===== src/rtl/apb_pkg.sv =====
// Shared APB definitions: FSM state encoding, error-cause bit positions,
// the default ID word and the latched-request record used by the slave.
package apb_pkg;

    localparam logic [1:0] ST_IDLE = 2'd0;
    localparam logic [1:0] ST_WAIT = 2'd1;
    localparam logic [1:0] ST_DONE = 2'd2;

    localparam int ERR_W     = 3;
    localparam int ERR_ALIGN = 0;
    localparam int ERR_RANGE = 1;
    localparam int ERR_RO    = 2;

    localparam logic [31:0] APB_DEFAULT_ID = 32'hA5B0_0001;

    typedef struct packed {
        logic        write;
        logic [31:0] addr;
        logic [31:0] wdata;
        logic [3:0]  strb;
    } apb_req_t;

    function automatic logic [31:0] strb_merge(
        input logic [31:0] old_word,
        input logic [31:0] new_word,
        input logic [3:0]  strb
    );
        logic [31:0] merged;
        merged = old_word;
        for (int k = 0; k < 4; k++) begin
            if (strb[k]) begin
                merged[8*k +: 8] = new_word[8*k +: 8];
            end else begin
                merged[8*k +: 8] = old_word[8*k +: 8];
            end
        end
        return merged;
    endfunction

endpackage


===== src/rtl/apb_reg_bank.sv =====
// Register storage for the APB slave: byte-strobed write port and a
// combinational read port; index 0 reads as the ID word and is never written.
module apb_reg_bank
    import apb_pkg::*;
#(
    parameter int          NUM_REGS = 16,
    parameter logic [31:0] ID_VALUE = APB_DEFAULT_ID
) (
    input  logic        clk,
    input  logic        rst,
    input  logic        we,
    input  logic [7:0]  idx,
    input  logic [31:0] wdata,
    input  logic [3:0]  wstrb,
    output logic [31:0] rdata
);

    localparam int IDX_W = (NUM_REGS > 1) ? $clog2(NUM_REGS) : 1;

    logic [31:0]      mem_r [NUM_REGS];
    logic             idx_ok_s;
    logic [IDX_W-1:0] sel_s;

    // Index qualification shared by both ports.
    always_comb begin
        idx_ok_s = ({24'd0, idx} < 32'(NUM_REGS));
        sel_s    = idx[IDX_W-1:0];
    end

    // Storage update; entry 0 is shadowed by the ID word and stays zero.
    always_ff @(posedge clk or posedge rst) begin
        if (rst) begin
            for (int i = 0; i < NUM_REGS; i++) begin
                mem_r[i] <= 32'd0;
            end
        end else if (we && idx_ok_s && (idx != 8'd0)) begin
            mem_r[sel_s] <= strb_merge(mem_r[sel_s], wdata, wstrb);
        end
    end

    // Read port.
    always_comb begin
        rdata = 32'd0;
        if (idx == 8'd0) begin
            rdata = ID_VALUE;
        end else if (idx_ok_s) begin
            rdata = mem_r[sel_s];
        end else begin
            rdata = 32'd0;
        end
    end

endmodule


===== src/rtl/apb_regfile_slave.sv =====
// APB slave register file: latches the setup phase, inserts 1+EXTRA_WAIT wait
// states, then answers for one cycle with registered PREADY/PSLVERR/PRDATA.
module apb_regfile_slave
    import apb_pkg::*;
#(
    parameter int          NUM_REGS   = 16,
    parameter int          EXTRA_WAIT = 0,
    parameter logic [31:0] ID_VALUE   = APB_DEFAULT_ID
) (
    input  logic        PCLK,
    input  logic        PRESET,
    input  logic        PSEL,
    input  logic        PENABLE,
    input  logic        PWRITE,
    input  logic [31:0] PADDR,
    input  logic [31:0] PWDATA,
    input  logic [3:0]  PSTRB,
    output logic [31:0] PRDATA,
    output logic        PREADY,
    output logic        PSLVERR
);

    localparam logic [3:0] WAIT_LOAD = 4'(EXTRA_WAIT);

    logic [1:0]       state_r;
    logic [3:0]       cnt_r;
    apb_req_t         req_r;
    logic [ERR_W-1:0] err_s;
    logic             complete_s;
    logic             bank_we_s;
    logic [31:0]      bank_rdata_s;

    // Error decode works only on the latched request.
    always_comb begin
        err_s            = '0;
        err_s[ERR_ALIGN] = (req_r.addr[1:0] != 2'b00);
        err_s[ERR_RANGE] = ({2'b00, req_r.addr[31:2]} >= 32'(NUM_REGS));
        err_s[ERR_RO]    = req_r.write && (req_r.addr[31:2] == 30'd0);
    end

    // The write lands on the same edge that raises PREADY.
    always_comb begin
        complete_s = (state_r == ST_WAIT) && PSEL && (cnt_r == 4'd0);
        bank_we_s  = complete_s && req_r.write && (err_s == '0);
    end

    apb_reg_bank #(
        .NUM_REGS (NUM_REGS),
        .ID_VALUE (ID_VALUE)
    ) u_bank (
        .clk   (PCLK),
        .rst   (PRESET),
        .we    (bank_we_s),
        .idx   (req_r.addr[9:2]),
        .wdata (req_r.wdata),
        .wstrb (req_r.strb),
        .rdata (bank_rdata_s)
    );

    // Transfer FSM with wait counter and registered response.
    always_ff @(posedge PCLK or posedge PRESET) begin
        if (PRESET) begin
            state_r <= ST_IDLE;
            cnt_r   <= 4'd0;
            req_r   <= '0;
            PREADY  <= 1'b0;
            PSLVERR <= 1'b0;
            PRDATA  <= 32'd0;
        end else begin
            case (state_r)
                ST_IDLE: begin
                    if (PSEL && !PENABLE) begin
                        req_r.write <= PWRITE;
                        req_r.addr  <= PADDR;
                        req_r.wdata <= PWDATA;
                        req_r.strb  <= PSTRB;
                        cnt_r       <= WAIT_LOAD;
                        state_r     <= ST_WAIT;
                    end
                end
                ST_WAIT: begin
                    if (!PSEL) begin
                        state_r <= ST_IDLE;
                    end else if (cnt_r == 4'd0) begin
                        state_r <= ST_DONE;
                        PREADY  <= 1'b1;
                        PSLVERR <= (err_s != '0);
                        if ((err_s != '0) || req_r.write) begin
                            PRDATA <= 32'd0;
                        end else begin
                            PRDATA <= bank_rdata_s;
                        end
                    end else begin
                        cnt_r <= cnt_r - 4'd1;
                    end
                end
                ST_DONE: begin
                    state_r <= ST_IDLE;
                    PREADY  <= 1'b0;
                    PSLVERR <= 1'b0;
                    PRDATA  <= 32'd0;
                end
                default: begin
                    state_r <= ST_IDLE;
                    cnt_r   <= 4'd0;
                    PREADY  <= 1'b0;
                    PSLVERR <= 1'b0;
                    PRDATA  <= 32'd0;
                end
            endcase
        end
    end

endmodule


===== config.mk =====
export PLATFORM = asap7
export DESIGN_NAME = apb_regfile_slave
export DESIGN_NICKNAME = d
export VERILOG_FILES = /design/src/rtl/apb_pkg.sv /design/src/rtl/apb_reg_bank.sv /design/src/rtl/apb_regfile_slave.sv
export SDC_FILE = /design/constraint.sdc
export NUM_CORES = 1
export LEC_CHECK = 0
export BUFFER_PORTS_ARGS = -buffer_cell BUFx2_ASAP7_75t_R
export CAP_MARGIN = 0
export CORE_MARGIN = 1
export CORE_UTILIZATION = 55
export CORNER = BC
export CTS_CLUSTER_DIAMETER = 5
export CTS_CLUSTER_SIZE = 10
export DETAILED_ROUTE_END_ITERATION = 8
export MAX_ROUTING_LAYER = M5
export PLACE_DENSITY = 0.83
export SYNTH_ARGS = -nofsm -noshare
export SYNTH_HDL_FRONTEND = slang
export SYNTH_HIERARCHICAL = 1
export SYNTH_MINIMUM_KEEP_SIZE = 0
export SYNTH_SLANG_ARGS = --single-unit

===== constraint.sdc =====
# times in ps, capacitances in fF
create_clock -name PCLK -period 1110 [get_ports PCLK]
set_clock_uncertainty 5 [all_clocks]
set_input_delay 222 -clock PCLK [delete_from_list [all_inputs] [get_ports PCLK]]
set_output_delay 222 -clock PCLK [all_outputs]
set_load 0.5 [all_outputs]

== After elaboration in Yosys (flattened, before gate mapping) ==
Index checks and enable logic that the tools add are counted.

* Register bits after elaboration: 621
* Bits in latches: 0
* RAM bits: 0
* ROM bits: 0
* Output and inout port bits: 34
* Word-level logic and storage cells: 97
* Memories: 0

* Add/subtract/negate cells: 1
* Multipliers: 0
* Div/mod/pow operators: 0
* Magnitude comparators: 4
* Eq/ne operators: 7
* Shift operators: 0
* Multiplexer cells: 34
* Bitwise logic cells: 3
* Reductions and logical operators: 23

{| class="wikitable"
|+ Operators by type and width
! operator !! count
|-
| $bwmux W512 || 1
|-
| $mux W32 || 8
|-
| $bmux W32 S4 || 1
|-
| $demux W32 S4 || 1
|-
| $mux W8 || 8
|-
| $pmux W32 S2 || 1
|-
| $ge A30 B5 Y1 const B || 1
|-
| $logic_not A30 Y1 || 1
|-
| $mux W4 || 3
|-
| $pmux W4 S3 || 1
|-
| $logic_and A1 B1 Y1 || 9
|-
| $logic_not A8 Y1 || 1
|-
| $lt A8 B5 Y1 const B || 1
|-
| $reduce_bool A8 Y1 || 1
|-
| $mux W2 || 3
|-
| $ne A2 B2 Y1 const B || 3
|-
| $ge A5 B5 Y1 const B || 1
|-
| $lt A5 B1 Y1 const B || 1
|-
| $not A4 Y5 || 1
|-
| $logic_not A4 Y1 || 1
|-
| $mux W1 || 4
|-
| $pmux W1 S2 || 2
|-
| $pmux W2 S2 || 1
|-
| $reduce_and A2 Y1 || 2
|-
| other kinds (14) || 15
|}

== Logic depth before layout (Yosys ltp) ==
Gate-level depths: netlist of the first run.

* Depth in word-level cells: 10
* Depth in mapped cells: 12
* Gate-level depth less buffers: 9

== Cells and area by module ==
Netlist of the first run, hierarchy kept.

{| class="wikitable"
|+ By module, submodules not included
! module !! instances !! cells an instance !! area an instance (um2) !! seq. area each (um2)
|-
| apb_reg_bank || 1 || 2,949 || 412.002 || 181.958
|-
| apb_regfile_slave || 1 || 462 || 70.859 || 41.320
|}

== Worst setup path after synthesis of the first run ==
Ideal clock, no wire load.

* Kind: input -> register
* Start: input PSEL
* End: register u_bank/mem_r[200] (netlist bit)
* Library setup time: 14.7 ps
* Data arrival time: 444.7 ps
* Data required time: 1,090.3 ps
* Path slack: 645.7 ps
* Stages: 11
* Cells stage by stage: AND4x1 > BUFx6f > AND4x2 > AND2x2 > INVx1 > OR3x1 > OR3x1 > BUFx2 > BUFx2 > NAND2x1 > OA21x2

* Cells in the longest elaborated chain, start to end: 6

{| class="wikitable"
|+ Ends and longest elaborated chain
! element !! line !! source
|-
| from (decl) || apb_regfile_slave.sv:12 || <nowiki>input logic PSEL,</nowiki>
|-
| $logic_and A1 B1 Y1 (2 in a row) || apb_regfile_slave.sv:43 || <nowiki>complete_s = (state_r == ST_WAIT) && PSEL && (cnt_r == 4'd0);</nowiki>
|-
| $logic_and A1 B1 Y1 (2 in a row) || apb_regfile_slave.sv:44 || <nowiki>bank_we_s = complete_s && req_r.write && (err_s == '0);</nowiki>
|-
| named net bank_we_s || apb_regfile_slave.sv:30 || <nowiki>logic bank_we_s;</nowiki>
|-
| $logic_and A1 B1 Y1 (2 in a row) || apb_reg_bank.sv:36 || <nowiki>end else if (we && idx_ok_s && (idx != 8'd0)) begin</nowiki>
|-
| to (signal, indexed assignment) || apb_reg_bank.sv:37 || <nowiki>mem_r[sel_s] <= strb_merge(mem_r[sel_s], wdata, wstrb);</nowiki>
|-
| to (decl) || apb_reg_bank.sv:20 || <nowiki>logic [31:0] mem_r [NUM_REGS];</nowiki>
|}

The timed path passes the listed nets, and every way through them passes these cells.
A chain may end at the register's enable or synchronous reset.

== Worst setup path after layout of the first run ==
* Start: input PSEL
* End: register u_bank/mem_r[236] (netlist bit)

The elaborated chain is that of the path after synthesis.

==> flow_summary.toml, run 1 <==
[run_status]
outcome = "finished with violations"
violations = "max-slew violations"

[synthesis]
synthTopCellsByArea = "DFFASRHQNx1 (46%), NAND2x1 (10%), OA21x2 (9.5%), AND2x2 (5.1%), INVx1 (4.4%)"
synth_top_area_share_pct = 46.2
synth_ff_type = "DFFASRHQNx1"
ys_seq_area_share_pct = 46.2
synth_seq_cells = 589
yosysWarnings = 33
postSynthAreaPerCell_um2 = 0.142
synthDistinctLibCells = 38
syn_area_um2 = 483
yosysTopAreaCell = "DFFASRHQNx1"
synth_cells = 3411
async_flop_share_pct = 100

[timing]
fin_setup_tns_ps = 0
setup_viol = 0
fmax_ghz = 1.89
rsz0062_at_grt = "no"
hold_viol_final = 0
maxSlewViolCount = 64
worstMarginPinSlew_ps = 360
fin_crit_sh_pct = 47.7
relSlewSlack_pct = -12.4
min_period_ps = 530

[pwr]
ir_worst_vdd_v = 0.00239
swShare_pct = 34.7
power_frac_seq_pct = 24.0
clockPowerShare_pct = 44.0
leakagePower_nw = 308
p_per_area_nw_per_um2 = 5200
p_int_mw = 1.84
combPwrFrac_pct = 32.0
p_sw_mw = 0.977

[floorplan]
die_area_um2 = 1000
initial_core_util_pct = 55.4
die_x_um = 31.6
die-height_um = 31.6
core_area_um2 = 871
num_rows = 109
pin_count = 107

[clock_tree]
cts_root_buf = "BUFx8"
numCtsBuffers = 85
cts_setup_buffers = 0
clkTransAtPathRegs_ps = 8
clk_latency_ps = 82
clockBufferDepth = 3
post_cts_resized = 0
cts_hold_buf = 0
cts_tree = "done"
htreeDepth = 3
numClockSinks = 589

[min_path]
hold_path.class = "reg -> reg"

[layout]
layout_common_cells = "DFFASRHQNx1 (589), TIEHIx1 (589), NAND2x1 (551)"
syn2layout_area_growth_pct = 12.3
final_cell_area_um2 = 542
drive_gt1_share_pct = 36.9
fillers = 4114
antennaDiodeCount = 0
fin_nets = 4039

[routing]
vias = 34400
ant_nets = 0
routed_wl_um = 11200
wl_per_cell_um = 2.61
drtPass1Iterations = 6
remaining_drc_errors = 0
vias_per_cell = 8.00
drt_iter0_markers = 981

[global_route]
grt_use_m2_pct = 30.2
grt_use_m4_pct = 2.79
grtUsageTotal_pct = 17.2
busiest_layer = "M2"
grt_use_m3_pct = 28.3
grt.overflow.total = 0
grt_pass1_vias = 30600
grt_pass1_wl_um = 16900
grt_max_degree = 122

[critical_path]
critical_path_required_ps = 1162
crit_type = "in -> reg"
cp_cell_sequence = "BUFx2, AND4x1, AND4x2, AND2x2, INVx1, OR3x1, OR4x2, NAND2x1, OA21x2"
end_kind = "flip-flop"
crit_slowest_cell = "OR4x2"
slowest_delay_ps = 87
cp_max_fo = 63
arrival_ps = 581
critPathLaunchType = "primary input"

[run]
cap_violations = 0

[placement]
post_dp_cell_area_um2 = 507
hpwl_um = 6390
numPortBuffers = 106
gp_congestion = 0.618
[power groups by stage]
stage | clock, mW | sequential (mW) | combinational [mW]
2_1_floorplan | 0 | 0.691 | 0.781
3_3_place_gp | 0 | 0.684 | 0.869
3_5_place_dp | 0 | 0.684 | 0.873
4_1_cts | 1.24 | 0.675 | 0.876
5_1_grt | 1.27 | 0.677 | 0.921
6_report | 1.24 | 0.675 | 0.902
[synthesized netlist by cell type, types with 2 or more instances]
cell	n
DFFASRHQNx1	589
NAND2x1	552
INVx1	485
OA21x2	448
AND2x2	284
BUFx2	177
OA211x2	168
AO22x2	131
AO22x1	103
OR3x1	73
NOR2x1	59
OA222x2	54
AO21x1	51
BUFx3	48
OR2x2	43
AO31x2	37
AO21x2	30
AND3x1	21
BUFx6f	10
AND4x1	6
AND5x1	6
BUFx4f	5
OR4x1	5
AND4x2	4
AOI21x1	3
AO221x1	2
AO32x1	2
BUFx12f	2
INVx2	2
OA22x2	2
TIEHIx1	2
[flip-flops by register name, indices dropped and copies added, names as in the netlist]
register / flops
req_r: 69
PSLVERR: 1
state_r: 2
PREADY: 1
cnt_r: 4
PRDATA: 32
u_bank/mem_r: 480
[logic make-up after synthesis]
logic type,after synthesis,synth area share (%)
AO/OA/AOI/OAI,1033,25.9
buffers and inverters,729,8.49
other,2,0.0181
flip-flops,589,46.2
AND/OR/NAND/NOR,1058,19.4
[stage by stage]
stage	utilization, %	worst slack [ps]	total power [mW]	instances	hold slack [ps]
finish	62.3	580	2.82	4296	39.7
global route	62.3	588	2.87	4296	42.2
CTS	62.2	616	2.79	4295	39.8
detailed placement	58.2	540	1.56	4151	39.4
global placement	58.2	545	1.55	4150	39.5
floorplan	-	424	1.47	3998	37.5
[critical path, delay by kind of cell]
family                 cells  cell delay, ps
AND/OR/NAND/NOR            6             244
buffers and inverters      2              33
AO/OA/AOI/OAI              1              21
[final timing paths]
path                           start           endpoint  slack, ps  cells past startpoint
max                             PSEL  u_bank/mem_r[236]        580                      9
min                         cnt_r[3]           cnt_r[3]         40                      2
max reg2reg                req_r[38]  u_bank/mem_r[379]        607                      9
min reg2reg                 cnt_r[3]           cnt_r[3]         40                      2
max in group asynchronous     PRESET  u_bank/mem_r[452]        704                      3
min in group asynchronous     PRESET  u_bank/mem_r[310]        159                      2
[layer usage]
metal | wire length, um | share of wire [%] | up-vias
M3 | 5760 | 51 | 3021
M2 | 3460 | 31 | 19100
M6 | 0 | 0 | 0
M7 | 0 | 0 | -
M5 | 421 | 3.8 | 0
M1 | - | - | 11900
M4 | 1560 | 14 | 363
[area by class of cell]
type	instances	area [um2]	area share (%)
clock buffer	119	32.5	6.00
inverter	487	21.5	3.96
multi-input combinational	2091	219	40.3
tap	273	7.96	1.47
clock inverter	25	2.60	0.479
sequential	589	223	41.2
timing repair buffer	123	10.0	1.85
tie	589	25.8	4.75
Note: power is estimated with default switching activity, not from simulation.
==> run 2, diff against run 1 <==
--- a/config.mk
+++ b/config.mk
@@ -14,7 +14,7 @@
 export CTS_CLUSTER_SIZE = 10
 export DETAILED_ROUTE_END_ITERATION = 8
 export MAX_ROUTING_LAYER = M5
-export PLACE_DENSITY = 0.83
+export PLACE_DENSITY = 0.8
 export SYNTH_ARGS = -nofsm -noshare
 export SYNTH_HDL_FRONTEND = slang
 export SYNTH_HIERARCHICAL = 1
==> constraint.sdc (replaced) <==
# times in ps, capacitances in fF
create_clock -name PCLK -period 550 [get_ports PCLK]
set_clock_uncertainty 5 [all_clocks]
set_input_delay 110 -clock PCLK [delete_from_list [all_inputs] [get_ports PCLK]]
set_output_delay 110 -clock PCLK [all_outputs]
set_load 0.5 [all_outputs]
==> run 2 against run 1 <==
Against the previous run: the run now ends clean; wire length increased by 1.2%; hold slack about the same; total power increased by 100%; critical path depth increased by 1; final area increased by 0.99%; largest cell class unchanged; sequential share of layout area decreased by 0.40 points; global-route usage increased by 0.25 points; worst setup slack got worse by 460 ps; critical path type is now reg -> reg; clock power increased by 110%; non-clock buffer count increased by 46.
==> flow_summary.toml, run 2 (synthesis gave the netlist of run 1 again) <==
[run_status]
outcome = "finished, final reports clean"

[timing]
relSlewSlack_pct = 18.0
hold_viol_final = 0
setup_ws_ps = 122
min_period_ps = 428
fin_setup_tns_ps = 0
maxSlewViolCount = 0
fmax_ghz = 2.34
worstMarginPinSlew_ps = 262
fin_crit_sh_pct = 77.8
rsz0062_at_grt = "no"
setup_viol = 0

[placement]
gp_congestion = 0.636
hpwl_um = 6930
numPortBuffers = 106
place_ws_ps = 104

[routing]
vias_per_cell = 7.92
drtPass1Iterations = 4
vias = 34500
wl_per_cell_um = 2.60
remaining_drc_errors = 0
ant_nets = 0
routed_wl_um = 11300
drt_iter0_markers = 1110

[critical_path]
slowest_delay_ps = 74
timing.rr.start = "cnt_r[0]"
r2r_setup_slack_ps = 122
end_kind = "flip-flop"
crit_top_cell = "AND4x2"
cp_max_fo = 33
crit_start = "cnt_r[0]"
crit_slowest_cell = "OR4x2"
cp_top_family = "simple AND/OR/NAND/NOR gates"
cp.buffers_inverters = 2
worst_r2r_endpoint = "u_bank/mem_r[235]"
critical_path_required_ps = 602
critPathLaunchType = "flip-flop"
cp_cell_sequence = "AND4x2, AND4x1, AND4x2, AND2x2, INVx1, OR3x1, OR4x2, BUFx3, NAND2x1, OA21x2"
arrival_ps = 481
crit_type = "reg -> reg"
worstRegToRegCells = 10

[floorplan]
initial_core_util_pct = 55.4
num_rows = 109
core_area_um2 = 871
die_x_um = 31.6
die_area_um2 = 1000
pin_count = 107
die-height_um = 31.6

[clock_tree]
clk_latency_ps = 80
cts_hold_buf = 0
clockBufferDepth = 3
cts_root_buf = "BUFx8"
clkTransAtPathRegs_ps = 9
cts_tree = "done"
cts_setup_buffers = 0
post_cts_resized = 0
numClockSinks = 589
htreeDepth = 3
numCtsBuffers = 91

[global_route]
grt.overflow.total = 0
grt_pass1_vias = 30200
grt_pass1_wl_um = 17000
grt_max_degree = 166
grtUsageTotal_pct = 17.5

[pwr]
p_int_mw = 3.71
ir_worst_vdd_v = 0.00407
combPwrFrac_pct = 31.7
clockPowerShare_pct = 44.6
p_per_area_nw_per_um2 = 10500
swShare_pct = 35.3
power_frac_seq_pct = 23.8
p_total_mw = 5.73
p_sw_mw = 2.02
leakagePower_nw = 314

[min_path]
hold_path.class = "in -> reg"
hold_end = "req_r[65]"
min_from = "PADDR[29]"
hold_depth = 2

[layout]
drive_gt1_share_pct = 37.8
fillers = 4224
syn2layout_area_growth_pct = 13.4
top_regs = "u_bank/mem_r x480, req_r x69, PRDATA x32"
layout_common_cells = "DFFASRHQNx1 (589), TIEHIx1 (589), NAND2x1 (551)"
final_util_pct = 62.9
largest_reg_flops = 480
antennaDiodeCount = 0
fin_nets = 4091
max_flop_register = "u_bank/mem_r"

[run]
cap_violations = 0
## run 2: power groups by stage
stage | clock network [mW] | registers, mW | logic (mW)
6_report | 2.55 | 1.36 | 1.82
3_3_place_gp | 0 | 1.38 | 1.77
5_1_grt | 2.62 | 1.37 | 1.87
2_1_floorplan | 0 | 1.39 | 1.58
4_1_cts | 2.55 | 1.36 | 1.78
3_5_place_dp | 0 | 1.38 | 1.77
## run 2: worst register-to-register path, stage delays in order (launching register included)
cell and delay (ps):
DFFASRHQNx1 54, AND4x2 39, AND4x1 41, AND4x2 33, AND2x2 24, INVx1 20
OR3x1 31, OR4x2 74, BUFx3 55, NAND2x1 16, OA21x2 17
## run 2: layer usage
layer | vias to the layer above | track usage, % | share of wire (%) | wire [um]
M7 | - | - | 0 | 0
M3 | 2950 | 28.3 | 50 | 5720
M5 | 0 | 2.57 | 3.0 | 341
M2 | 19300 | 31.5 | 32 | 3620
M4 | 312 | 3.11 | 15 | 1650
M6 | 0 | - | 0 | 0
M1 | 12000 | - | - | -
## run 2: worst max path at each step
stage                              to  slack (ps)  depth (start not counted)
floorplan             u_bank/mem_r[0]         132                          1
global placement    u_bank/mem_r[238]         108                         10
detailed placement  u_bank/mem_r[236]         104                         10
CTS                 u_bank/mem_r[236]         128                         10
global route        u_bank/mem_r[235]         114                         10
finish              u_bank/mem_r[235]         122                         10
## run 2: area by class of cell
type	count	area (um2)	area share, %
tap	273	7.96	1.45
clock inverter	34	3.31	0.604
tie	589	25.8	4.70
inverter	487	21.5	3.93
clock buffer	123	32.9	6.00
timing repair buffer	169	14.3	2.61
sequential	589	223	40.8
multi-input combinational	2091	219	39.9
## run 2: per-stage QoR
step	std cells	area (um2)	hold WS [ps]
floorplan	3998	509	37.5
global placement	4197	511	39.5
detailed placement	4197	511	39.6
CTS	4354	547	33.3
global route	4355	548	35.1
finish	4355	548	39.7
==> run 3, diff against run 2 <==
==> constraint.sdc (replaced) <==
# times in ps, capacitances in fF
create_clock -name PCLK -period 400 [get_ports PCLK]
set_clock_uncertainty 5 [all_clocks]
set_input_delay 80 -clock PCLK [delete_from_list [all_inputs] [get_ports PCLK]]
set_output_delay 80 -clock PCLK [all_outputs]
set_load 0.5 [all_outputs]
==> run 3 against run 2 <==
Against the previous run: final area is 0.52% higher; utilization rose by 0.32 points; sequential share of layout area decreased by 0.21 points; first-iteration DRC count is 15% lower; count of clock-buffer cells in the layout fell by 1; via count up 0.22%; sequential power increased by 37%; cell count rose by 0.55%; highest routed layer unchanged.
==> flow_summary.toml, run 3 (synthesis gave the netlist of run 1 again) <==
[clock_tree]
clkTransAtPathRegs_ps = 9
numCtsBuffers = 86
cts_root_buf = "BUFx8"
post_cts_resized = 0
cts_setup_buffers = 0
clockBufferDepth = 3
htreeDepth = 3
clk_latency_ps = 79
cts_hold_buf = 0
numClockSinks = 589
cts_tree = "done"

[routing]
vias = 34600
drtPass1Iterations = 4
wl_m2_um = 3660
drt_iter0_markers = 943
dr_wl_m3_um = 5860
routed_wl_um = 11500
vias_per_cell = 7.90
remaining_drc_errors = 0
ant_nets = 0
wl_per_cell_um = 2.61
wl_m4_um = 1680

[timing]
fin_setup_tns_ps = 0
fmax_ghz = 2.61
worstMarginPinSlew_ps = 206
min_period_ps = 384
rsz0062_at_grt = "no"
relSlewSlack_pct = 35.7
fin_crit_sh_pct = 95.9
hold_viol_final = 0
fin_hold_ws_ps = 10.3
setup_viol = 0
maxSlewViolCount = 0

[critical_path]
end_kind = "flip-flop"
worstRegToRegCells = 10
crit_type = "reg -> reg"
timing.rr.start = "cnt_r[0]"
r2r_setup_slack_ps = 16
worst_r2r_endpoint = "u_bank/mem_r[395]"
arrival_ps = 437
cp_max_fo = 15
critical_path_required_ps = 454
critPathLaunchType = "flip-flop"

[layout]
fillers = 4214
fin_nets = 4119
largest_reg_flops = 480
drive_gt1_share_pct = 38.2
syn2layout_area_growth_pct = 14.0
antennaDiodeCount = 0
max_flop_register = "u_bank/mem_r"
layout_common_cells = "DFFASRHQNx1 (589), TIEHIx1 (589), NAND2x1 (551)"
top_regs = "u_bank/mem_r x480, req_r x69, PRDATA x32"

[pwr]
p_sw_mw = 2.75
ir_worst_vdd_v = 0.00562
p_int_mw = 5.09
combPwrFrac_pct = 32.2
clockPowerShare_pct = 43.9
power_frac_seq_pct = 23.9
leakagePower_nw = 320
p_per_area_nw_per_um2 = 14200
swShare_pct = 35.1

[floorplan]
die_area_um2 = 1000
initial_core_util_pct = 55.4
pin_count = 107
num_rows = 109
die_x_um = 31.6
core_area_um2 = 871
die-height_um = 31.6

[placement]
hpwl_um = 7340
gp_congestion = 0.647
numPortBuffers = 106

[global_route]
grt_max_degree = 81
grtUsageTotal_pct = 17.7
grt.overflow.total = 0
grt_pass1_vias = 30800
grt_pass1_wl_um = 17400

[run_status]
outcome = "finished, final reports clean"

[min_path]
hold_end = "req_r[44]"
hold_depth = 2
min_from = "PADDR[8]"
hold_path.class = "in -> reg"

[run]
cap_violations = 0
==> run 3: changes by cell type in the layout (fill, tap and decap cells not counted), sizes merged <==
cell | before | now
BUF | 292 | 324
INV | 520 | 512
==> run 3: stage by stage <==
step,cell area [um2],total power [mW],std cells,setup slack [ps],utilization (%)
after global placement,515,4.35,4231,25.5,59.2
after detailed placement,515,4.36,4231,23.1,59.2
final,550,7.84,4379,16.4,63.2
after CTS,550,7.79,4379,19.5,63.2
after global routing,550,8.00,4379,10.7,63.2
after floorplan,509,4.07,3998,12.3,-
==> run 3: cell type report <==
| cell class | instances | area (um2) | area share [%] |
|---|---|---|---|
| sequential | 589 | 223 | 40.6 |
| multi-input combinational | 2091 | 219 | 39.7 |
| clock buffer | 122 | 32.6 | 5.92 |
| tie | 589 | 25.8 | 4.68 |
| inverter | 487 | 21.5 | 3.91 |
| timing repair buffer | 202 | 18.0 | 3.27 |
| tap | 273 | 7.96 | 1.45 |
| clock inverter | 26 | 2.71 | 0.493 |
==> run 3: worst max-delay path: stages, from the launching register on <==
cell and delay, ps:
DFFASRHQNx1 53, AND4x2 38, AND4x1 39, AND4x2 31, AND2x2 24, INVx1 18
OR3x1 31, OR3x2 52, BUFx3 35, NAND2x1 12, OA21x2 17
==> run 3: routing by layer <==
layer	GRT usage, %	part of all wire (%)	vias to the layer above
M7	-	0	-
M6	-	0	0
M5	1.88	2.3	0
M4	2.83	15	285
M3	29.2	51	2888
M2	32.5	32	19400
M1	-	-	12000
==> run 3: worst max-delay path by stage <==
stage	depth (start not counted)	endpoint	startpoint	slack (ps)
floorplan	1	u_bank/mem_r[0]	PRESET	12
global placement	10	u_bank/mem_r[398]	PSEL	26
detailed placement	10	u_bank/mem_r[394]	PSEL	23
CTS	10	u_bank/mem_r[394]	cnt_r[0]	19
global route	10	u_bank/mem_r[397]	cnt_r[0]	11
finish	10	u_bank/mem_r[395]	cnt_r[0]	16
==> run 3: power by group through the flow <==
stage	Clock (mW)	Combinational [mW]	Sequential, mW
global placement	0	2.45	1.90
detailed placement	0	2.46	1.90
finish	3.45	2.52	1.87
CTS	3.44	2.47	1.87
global route	3.53	2.59	1.88
floorplan	0	2.17	1.91
